--- src/rtl/rotate_seq.sv ---
// rotate_seq: sequencer for an N-bit serial rotate register.
//
// The block owns the shift register and drives its 2:1 LSB feedback select.
// It loads a word serially (MSB first) or rotates the held word a programmed
// number of positions. Completion is flagged by a one-cycle done pulse.
//
// Optional feature macro: ROT_DIR_EN (adds the dir input; dir=1 rotates right).
//
// Ports:
//   clk      in   system clock, rising edge
//   rst_n    in   asynchronous active-low reset
//   start    in   command strobe, sampled only in IDLE
//   mode     in   0 = serial load, 1 = rotate (sampled with start)
//   amount   in   rotate distance (sampled with start, ignored for load)
//   in       in   serial data, MSB first, one bit per LOAD cycle
//   dir      in   (ROT_DIR_EN only) 0 = rotate left, 1 = rotate right
//   select   out  feedback select: 0 = in, 1 = recirculate
//   data_out out  register contents
//   busy     out  high in LOAD and ROT
//   done     out  one-cycle pulse in DONE
module rotate_seq #(
    parameter int WIDTH = 8,
    parameter int AMT_W = $clog2(WIDTH)
) (
    input  logic             clk,
    input  logic             rst_n,
    input  logic             start,
    input  logic             mode,
    input  logic [AMT_W-1:0] amount,
    input  logic             in,
`ifdef ROT_DIR_EN
    input  logic             dir,
`endif
    output logic             select,
    output logic [WIDTH-1:0] data_out,
    output logic             busy,
    output logic             done
);

    // One extra bit so the counter can hold WIDTH for a full load.
    localparam int CW = $clog2(WIDTH) + 1;

    typedef enum logic [1:0] {
        S_IDLE,
        S_LOAD,
        S_ROT,
        S_DONE
    } state_t;

    state_t           r_state;
    logic [CW-1:0]    r_count;
    logic [WIDTH-1:0] r_data;
    logic             r_select;
    logic             r_busy;
    logic             r_done;
`ifdef ROT_DIR_EN
    logic             r_dir;
`endif

    always_ff @(posedge clk or negedge rst_n) begin
        if (!rst_n) begin
            r_state  <= S_IDLE;
            r_count  <= '0;
            r_data   <= '0;
            r_select <= 1'b0;
            r_busy   <= 1'b0;
            r_done   <= 1'b0;
`ifdef ROT_DIR_EN
            r_dir    <= 1'b0;
`endif
        end else begin
            case (r_state)
                S_IDLE: begin
                    r_done <= 1'b0;
                    if (start) begin
`ifdef ROT_DIR_EN
                        r_dir <= dir;
`endif
                        if (!mode) begin
                            r_count  <= CW'(WIDTH);
                            r_state  <= S_LOAD;
                            r_busy   <= 1'b1;
                            r_select <= 1'b0;
                        end else if (amount != '0) begin
                            r_count  <= {{(CW-AMT_W){1'b0}}, amount};
                            r_state  <= S_ROT;
                            r_busy   <= 1'b1;
                            r_select <= 1'b1;
                        end else begin
                            // Zero-distance rotate completes without touching data.
                            r_state <= S_DONE;
                            r_done  <= 1'b1;
                        end
                    end
                end

                S_LOAD: begin
                    r_data  <= {r_data[WIDTH-2:0], in};
                    r_count <= r_count - 1'b1;
                    if (r_count == CW'(1)) begin
                        r_state <= S_DONE;
                        r_busy  <= 1'b0;
                        r_done  <= 1'b1;
                    end
                end

                S_ROT: begin
`ifdef ROT_DIR_EN
                    if (r_dir)
                        r_data <= {r_data[0], r_data[WIDTH-1:1]};
                    else
                        r_data <= {r_data[WIDTH-2:0], r_data[WIDTH-1]};
`else
                    r_data <= {r_data[WIDTH-2:0], r_data[WIDTH-1]};
`endif
                    r_count <= r_count - 1'b1;
                    if (r_count == CW'(1)) begin
                        r_state  <= S_DONE;
                        r_busy   <= 1'b0;
                        r_select <= 1'b0;
                        r_done   <= 1'b1;
                    end
                end

                S_DONE: begin
                    r_done  <= 1'b0;
                    r_state <= S_IDLE;
                end

                default: begin
                    r_state  <= S_IDLE;
                    r_busy   <= 1'b0;
                    r_select <= 1'b0;
                    r_done   <= 1'b0;
                end
            endcase
        end
    end

    assign select   = r_select;
    assign data_out = r_data;
    assign busy     = r_busy;
    assign done     = r_done;

endmodule
--- config.mk ---
export PLATFORM = ihp-sg13g2
export DESIGN_NAME = rotate_seq
export DESIGN_NICKNAME = d
export VERILOG_FILES = /design/src/rtl/rotate_seq.sv
export SDC_FILE = /design/constraint.sdc
export NUM_CORES = 1
export LEC_CHECK = 0
export BUFFER_PORTS_ARGS = -buffer_cell sg13g2_buf_2
export CAP_MARGIN = 25
export CORE_AREA = 20 20 83 86
export DETAILED_ROUTE_END_ITERATION = 8
export DIE_AREA = 0 0 103 106
export MAX_ROUTING_LAYER = Metal4
export PLACE_DENSITY_LB_ADDON = 0.12
export SYNTH_ARGS = -nofsm -noshare
export SYNTH_HDL_FRONTEND = slang
export SYNTH_SLANG_ARGS = --single-unit
--- constraint.sdc ---
create_clock -name clk -period 0.8 [get_ports clk]
set_clock_uncertainty 0.1 [all_clocks]
set_input_delay 0.12 -clock clk [delete_from_list [all_inputs] [get_ports clk]]
set_output_delay 0.12 -clock clk [all_outputs]
set_load 0.005 [all_outputs]
==> metrics, run 1 <==
Worst Path Required 0.75 ns; Worst-Skew Late Latency 0.19 ns; pwr/cell area 1840 mW/mm²; commonest non-fill, non-tap cell in the layout buf_2; outcome complete, but fails checks; Core Area 0.00377 mm²; Root Driver buf_2; Port Buffer Count 18; synth unique cells 25; CTS max path bufs 2; CTS clk-pin slew, worst paths 0.06 ns; Crit path largest cell delay 0.22 ns; Max Cap Violations 0; post-layout net count 169; min-delay src in; syn nets 109; Reg-to-Reg Start r_state[1]; DRT Pass-1 Iters 4; crit end category register; Initial DRC Count 42; Critical Path AT 0.85 ns; Final WS setup -0.0979 ns; Clk network pwr share 7.8%; vias per cell 5.47; Final ANT Viol Nets 0; # setup viols final 14; first-pass GRT wire length 5.75 mm; WS Path Type register to register; Slew Viols, Final 0; worst vdd ir 7480 µV; Yosys reg bits 17; DP Wirelength 2.69 mm; Top Ports 19; max layer used Metal4; Tap Count 0; max-fanout violation count 0; Leakage 106 nW; Filler cells 200; Routed WL 3.35 mm; Final Power 0.00424 W; Via Count 886; Mapped Area 0.00174 mm²; CP delay by family, top flip-flops; slew of the pin with the lowest slew margin 0.146 ns; critical path cell sequence buf_1 -> nand2b_1 -> a21o_1 -> and4_1 -> a221oi_1; Clock Sinks 17; largest net degree at the start of global routing 9; Final min period 0.898 ns; Overflow after GRT 0; combinational share of power 45.2%; CP bufs+invs 1; Synth Warn # 1; Die Footprint 0.0109 mm²; RSZ-0062 raised after global routing true; fin crit share 112%; crit-path max FO 6; Metal2 wire length 1.81 mm; Flop pwr share 47.0%; Hold Buf Count CTS 0; Area after DPL 0.00221 mm²; chip width 103 µm; Diodes inserted 0; Reg2Reg Setup Slack -0.1 ns; GP Congestion 0.648; switching pwr 0.00121 W; slew margin rel. 94.2%; GRT Overall Usage 6.82%; Num CTS Buffers 5; Internal 0.00303 W; failing checks setup timing; worst hold slack 0.0591 ns; CP startpoint r_state[1]; Setup crit start kind register; Die Ht 106 µm; DRC Markers 0; Post-Syn Instances 101; min-delay worst type input port to register; wire length on Metal3 1.48 mm; syn_area_per_cell 17.2 µm²; FP Rows 16; wire length per cell 20.7 µm; Max Freq 1110 MHz; Starting Density 46.2%; vias in the first global route 941; share of layout cells above drive strength 1 30.9%; antenna violations before repair 0; Net Sw Frac 28.6%; TritonCTS clock tree built; area grow syn2layout 32.4%; sequential area share after synthesis 47.8%; Design Area, Final 0.00231 mm²; slowest CP cell dfrbpq_2; CTS HTree Levels 2; Metal4 routed wirelength 60 µm; most frequent cells in the layout buf_2, buf_1, dfrbpq_1, inv_1, mux2_1; Final Hold Vio Count 0
flip-flops by register name, summed over array words and instances (netlist names):
signal and cells:
busy 1, r_state 2, select 1, data_out 8, r_count 4, done 1
worst register-to-register path, stage by stage, from the launching register on:
cell and delay, ns:
dfrbpq_2 0.22, buf_1 0.07, nand2b_1 0.08, a21o_1 0.13
and4_1 0.09, a221oi_1 0.08
worst paths after layout:
path / to / depth (start not counted)
max: r_count[1] / 5
min: data_out[0] / 3
max reg2reg: r_count[1] / 5
min reg2reg: busy / 2
max in group asynchronous: select / 2
min in group asynchronous: r_count[0] / 1
cells in the mapped netlist, drive strengths merged:
| master | number | area share [%] |
|---|---|---|
| a21o | 3 | 2.2 |
| a21oi | 5 | 2.9 |
| a221oi | 4 | 3.3 |
| a22oi | 3 | 1.9 |
| and2 | 2 | 1.0 |
| and4 | 1 | 0.83 |
| buf | 5 | 4.6 |
| dfrbpq | 17 | 48 |
| inv | 7 | 2.2 |
| mux2 | 9 | 9.4 |
| nand2 | 9 | 4.0 |
| nand2b | 5 | 2.6 |
| nand3 | 7 | 3.6 |
| nand3b | 1 | 0.73 |
| nand4 | 3 | 1.9 |
| nor2 | 5 | 2.1 |
| nor2b | 3 | 1.6 |
| nor3 | 3 | 2.4 |
| o21ai | 8 | 4.2 |
| xnor2 | 1 | 0.83 |
stage by stage:
stage          setup slack [ns]  cells  utilization [%]  TNS [ns]
4_1_cts                 -0.0945    162             61.1    -0.823
3_3_place_gp             -0.109    153             58.5    -0.993
6_report                -0.0979    162             61.1    -0.740
2_1_floorplan           -0.0647    101                -    -0.621
5_1_grt                  -0.150    162             61.1     -1.60
3_5_place_dp             -0.124    153             58.5     -1.29
routing by layer:
layer | track usage (%) | vias up
Metal3 | 7.24 | 8
Metal4 | 0 | 0
Metal1 | - | 494
Metal2 | 13.1 | 384
Metal5 | - | -
repair_timing:
action / 4_1_cts / 5_1_grt
resized for setup: 8 / 1
pin swaps: 9 / 2
setup buffers: 1 / 0
setup endpoints to repair: 17 / 17
power by group through the flow:
stage | clock, W | combinational (W) | sequential, W
finish | 0.000329 | 0.00192 | 0.00200
CTS | 0.000342 | 0.00194 | 0.00200
floorplan | 0 | 0.00115 | 0.00194
global placement | 0 | 0.00184 | 0.00198
global route | 0.000382 | 0.00214 | 0.00204
detailed placement | 0 | 0.00187 | 0.00200
layout make-up:
type                       count  area (µm²)  area share (%)
clock buffer                   5        45.4            1.97
clock inverter                 3        16.3           0.708
inverter                       7        38.1            1.65
multi-input combinational     72         815            35.3
sequential                    17         842            36.5
timing repair buffer          58         550            23.8
logic make-up after synthesis:
| kind of cell | share of synthesized area [%] |
|---|---|
| simple gates | 20.7 |
| compound gates | 14.5 |
| flops | 47.8 |
| buf+inv | 6.77 |
| mux | 9.38 |
| xor+xnor | 0.833 |
No activity file was read; power rests on OpenSTA's default activity.
==> inputs of run 2 (changes only) <==
MAX_ROUTING_LAYER = default   (was Metal4)
PLACE_DENSITY = 0.69   (was default)
PLACE_DENSITY_LB_ADDON = default   (was 0.12)
==> metrics, run 2 (synthesis results as in run 1) <==
DRC Markers 0; Setup crit start kind register; Diodes inserted 0; Root Driver buf_2; Metal2 wire length 2.07 mm; failing checks setup timing; Final WS setup -0.120 ns; Core Area 0.00377 mm²; setup TNS -1.46 ns; slew margin rel. 94.1%; CTS max path bufs 2; crit end category register; worst vdd ir 13900 µV; critical path cell sequence buf_1 -> nand2b_2 -> nand2_2 -> buf_8 -> mux2_1; slew of the pin with the lowest slew margin 0.148 ns; Final min period 0.920 ns; Starting Density 46.2%; vias per cell 5.74; Leakage 103 nW; CP bufs+invs 2; RSZ-0062 raised after global routing true; multi-input combinational cell area 833 µm²; Crit path largest cell delay 0.21 ns; GP Congestion 0.487; Design Area, Final 0.00232 mm²; Via Count 947; vias in the first global route 931; fin util 61.4%; DRT Pass-1 Iters 4; Worst Path Required 0.78 ns; fin crit share 115%; max reg flops 8; first-pass GRT wire length 5.80 mm; wire length per cell 22.6 µm; WS Path Type register to register; Worst-Skew Late Latency 0.19 ns; Die Footprint 0.0109 mm²; Filler cells 216; register area 838 µm²; share of layout cells above drive strength 1 30.9%; Overflow after GRT 0; Num CTS Buffers 5; CTS HTree Levels 2; DP Wirelength 2.88 mm; GRT Overall Usage 4.94%; Metal4 routed wirelength 125 µm; area grow syn2layout 33.0%; Routed WL 3.72 mm; Critical Path AT 0.90 ns; crit-path max FO 7; pwr/cell area 1880 mW/mm²; # setup viols final 17; Die Ht 106 µm; CTS clk-pin slew, worst paths 0.06 ns; antenna violations before repair 0; Port Buffer Count 18; Initial DRC Count 114; Max Cap Violations 0; FP Rows 16; Top Ports 19; max-fanout violation count 0; Max Freq 1090 MHz; TritonCTS clock tree built; slowest CP cell dfrbpq_2; post-layout net count 172; Final Power 0.00435 W; Slew Viols, Final 0; CP delay by family, top flip-flops; wire length on Metal3 1.53 mm; largest net degree at the start of global routing 9; most frequent cells in the layout buf_2, buf_1, dfrbpq_1, inv_1, mux2_1; Worst R2R Path Depth 5; Final Hold Vio Count 0; min-delay worst type input port to async pin; Tap Count 0; outcome complete, but fails checks; Area after DPL 0.00216 mm²; Clock Sinks 17; chip width 103 µm; Final ANT Viol Nets 0; CP Depth 5
run 2: report_power, final:
| group | internal (W) | switching [W] |
|---|---|---|
| clock network | 0.000136 | 0.000203 |
| logic | 0.00114 | 0.000867 |
| registers | 0.00177 | 0.000238 |
run 2: what timing repair did:
| item | 4_1_cts | 5_1_grt |
|---|---|---|
| cloned | 0 | 0 |
| hold buffers | 0 | 0 |
| setup buffers | 2 | 5 |
| resized for setup | 6 | 5 |
| endpoints found under the setup margin | 17 | 17 |
| pin swaps | 7 | 4 |
run 2: final timing paths:
check	endpoint	slack [ns]	from
setup reg to reg	data_out[3]	-0.12	r_state[1]
setup / recovery	data_out[3]	-0.12	r_state[1]
hold reg to reg	select	0.21	select
max in group asynchronous	data_out[7]	0.38	rst_n
min in group clk	data_out[0]	0.05	in
hold / removal	done	0.02	rst_n
run 2: layer usage:
layer	share of wire [%]	vias to the layer above	track usage, %
Metal3	41	26	7.34
Metal4	3.4	0	0
Metal2	55	425	13.3
Metal5	0	-	0
Metal1	-	496	-
run 2: layout make-up:
type	instances	area share (%)
Inverter	7	1.64
Clock inverter	3	0.705
Timing Repair Buffer	61	23.6
Sequential cell	17	36.2
Multi-Input combinational cell	72	35.9
Clock buffer	5	1.96
run 2: stage by stage:
step / instances / hold WS [ns] / setup slack, ns
global placement: 150 / 0.193 / -0.114
CTS: 160 / 0.0147 / -0.123
floorplan: 101 / 0.117 / -0.0647
global route: 165 / 0.00421 / -0.169
finish: 165 / 0.0185 / -0.120
detailed placement: 150 / 0.192 / -0.152
==> inputs of run 3 (changes only) <==
CTS_BUF_LIST = sg13g2_buf_4 sg13g2_buf_8   (was default)
PLACE_DENSITY = 0.67   (was 0.69)
REMOVE_ABC_BUFFERS = 1   (was default)
clock period = 1 ns   (was 0.8 ns; I/O delays follow)
==> metrics, run 3 (synthesis results as in run 1) <==
antenna violations before repair 0; worst vdd ir 6180 µV; Internal 0.00230 W; Starting Density 46.2%; Final Hold Vio Count 0; Via Count 822; Core Area 0.00377 mm²; Most common cell on crit path buf_8; vias in the first global route 850; chip width 103 µm; slowest CP cell dfrbpq_1; Critical Path AT 0.90 ns; vias per cell 6.00; CTS clk-pin slew, worst paths 0.04 ns; Filler cells 221; most frequent cells in the layout buf_2, dfrbpq_1, inv_1, buf_1, mux2_1; Die Ht 106 µm; # setup viols final 0; combinational share of power 38.4%; Design Area, Final 0.00206 mm²; Leakage 116 nW; Initial DRC Count 52; Clock Sinks 17; DP Wirelength 2.48 mm; outcome complete, no violations; wire length on Metal3 1.45 mm; Num CTS Buffers 5; GRT Overall Usage 4.39%; Crit path largest cell delay 0.23 ns; max-fanout violation count 0; switching pwr 0.000913 W; Die Footprint 0.0109 mm²; Metal4 routed wirelength 12 µm; CP delay by family, top flip-flops; area grow syn2layout 18.5%; Flop pwr share 50.5%; slew margin rel. 92.2%; DRT Pass-1 Iters 4; wire length per cell 23.2 µm; commonest non-fill, non-tap cell in the layout buf_2; RSZ-0062 raised after global routing false; post-layout net count 144; Diodes inserted 0; crit-path max FO 8; fin util 54.7%; pwr/cell area 1550 mW/mm²; max reg flops 8; Area after DPL 0.00197 mm²; fin crit share 94.7%; GP Congestion 0.507; DRC Markers 0; Root Driver buf_4; Hold Buf Count CTS 0; largest net degree at the start of global routing 9; FP Rows 16; critical path cell sequence buf_8 -> buf_8 -> a21oi_1 -> and4_1 -> a221oi_1; Max Cap Violations 0; Post-CTS Setup Inserts 0; crit end category register; Final ANT Viol Nets 0; CTS max path bufs 2; Clk network pwr share 11.1%; Net Sw Frac 28.5%; first-pass GRT wire length 5.11 mm; Max Freq 1060 MHz; Top Ports 19; Overflow after GRT 0; Final min period 0.947 ns; CTS HTree Levels 2; Metal2 wire length 1.72 mm; share of layout cells above drive strength 1 24.8%; Worst-Skew Late Latency 0.18 ns; Tap Count 0; TritonCTS clock tree built; Resize count post-CTS 0; CP bufs+invs 2; Slew Viols, Final 0; Routed WL 3.18 mm; WS Path Type register to register; min-delay worst type input port to async pin; Setup crit start kind register; slew of the pin with the lowest slew margin 0.196 ns; Worst Path Required 0.95 ns; Port Buffer Count 18
## run 3: cell types whose count changed in the layout (fill, tap and decap cells not counted), moves of 2 or more
cell,change
a21oi_1,+2
nor2_1,+3
buf_4,+4
buf_2,-10
nor2_2,-3
a21oi_2,-2
buf_1,-21
## run 3: power by group through the flow
stage | sequential [W] | combinational (W) | clock, W
floorplan | 0.00164 | 0.000678 | 0
global placement | 0.00162 | 0.00121 | 0
detailed placement | 0.00163 | 0.00124 | 0
CTS | 0.00162 | 0.00124 | 0.000368
global route | 0.00167 | 0.00136 | 0.000395
finish | 0.00162 | 0.00123 | 0.000355
## run 3: layout make-up
| class | count | area [µm²] | area share, % |
|---|---|---|---|
| multi-input combinational | 72 | 791 | 38.3 |
| clock buffer | 5 | 72.6 | 3.51 |
| sequential | 17 | 836 | 40.5 |
| timing repair buffer | 33 | 310 | 15.0 |
| inverter | 7 | 38.1 | 1.85 |
| clock inverter | 3 | 16.3 | 0.791 |
## run 3: worst paths after layout
| path | startpoint | to | slack, ns | cells after the start |
|---|---|---|---|---|
| max | r_state[0] | r_count[1] | 0.05 | 5 |
| min | rst_n | r_state[1] | 0.07 | 1 |
| max reg2reg | r_state[0] | r_count[1] | 0.05 | 5 |
| min reg2reg | busy | busy | 0.21 | 2 |
| max in group asynchronous | rst_n | data_out[0] | 0.47 | 2 |
| min in group clk | start | r_state[1] | 0.09 | 3 |
## run 3: worst register-to-register path: stages, from the launching register on
cell and delay [ns]:
dfrbpq_1 0.23, buf_8 0.11, buf_8 0.08, a21oi_1 0.08, and4_1 0.18, a221oi_1 0.04
## run 3: routing by layer
layer,vias up,GRT usage [%],share of wire (%)
Metal5,-,0,0
Metal4,0,0,0.38
Metal3,4,7.18,45
Metal2,373,10.9,54
Metal1,445,-,-
## run 3: through the flow
stage	total power [W]	std cells	setup TNS [ns]	hold WS [ns]	setup slack (ns)
4_1_cts	0.00323	137	0	0.0622	0.0110
5_1_grt	0.00342	137	0	0.0638	0.00149
3_5_place_dp	0.00286	129	0	0.208	0.0165
3_3_place_gp	0.00283	129	0	0.199	0.0246
6_report	0.00321	137	0	0.0676	0.0529
2_1_floorplan	0.00232	96	-0.0477	0.147	-0.00639
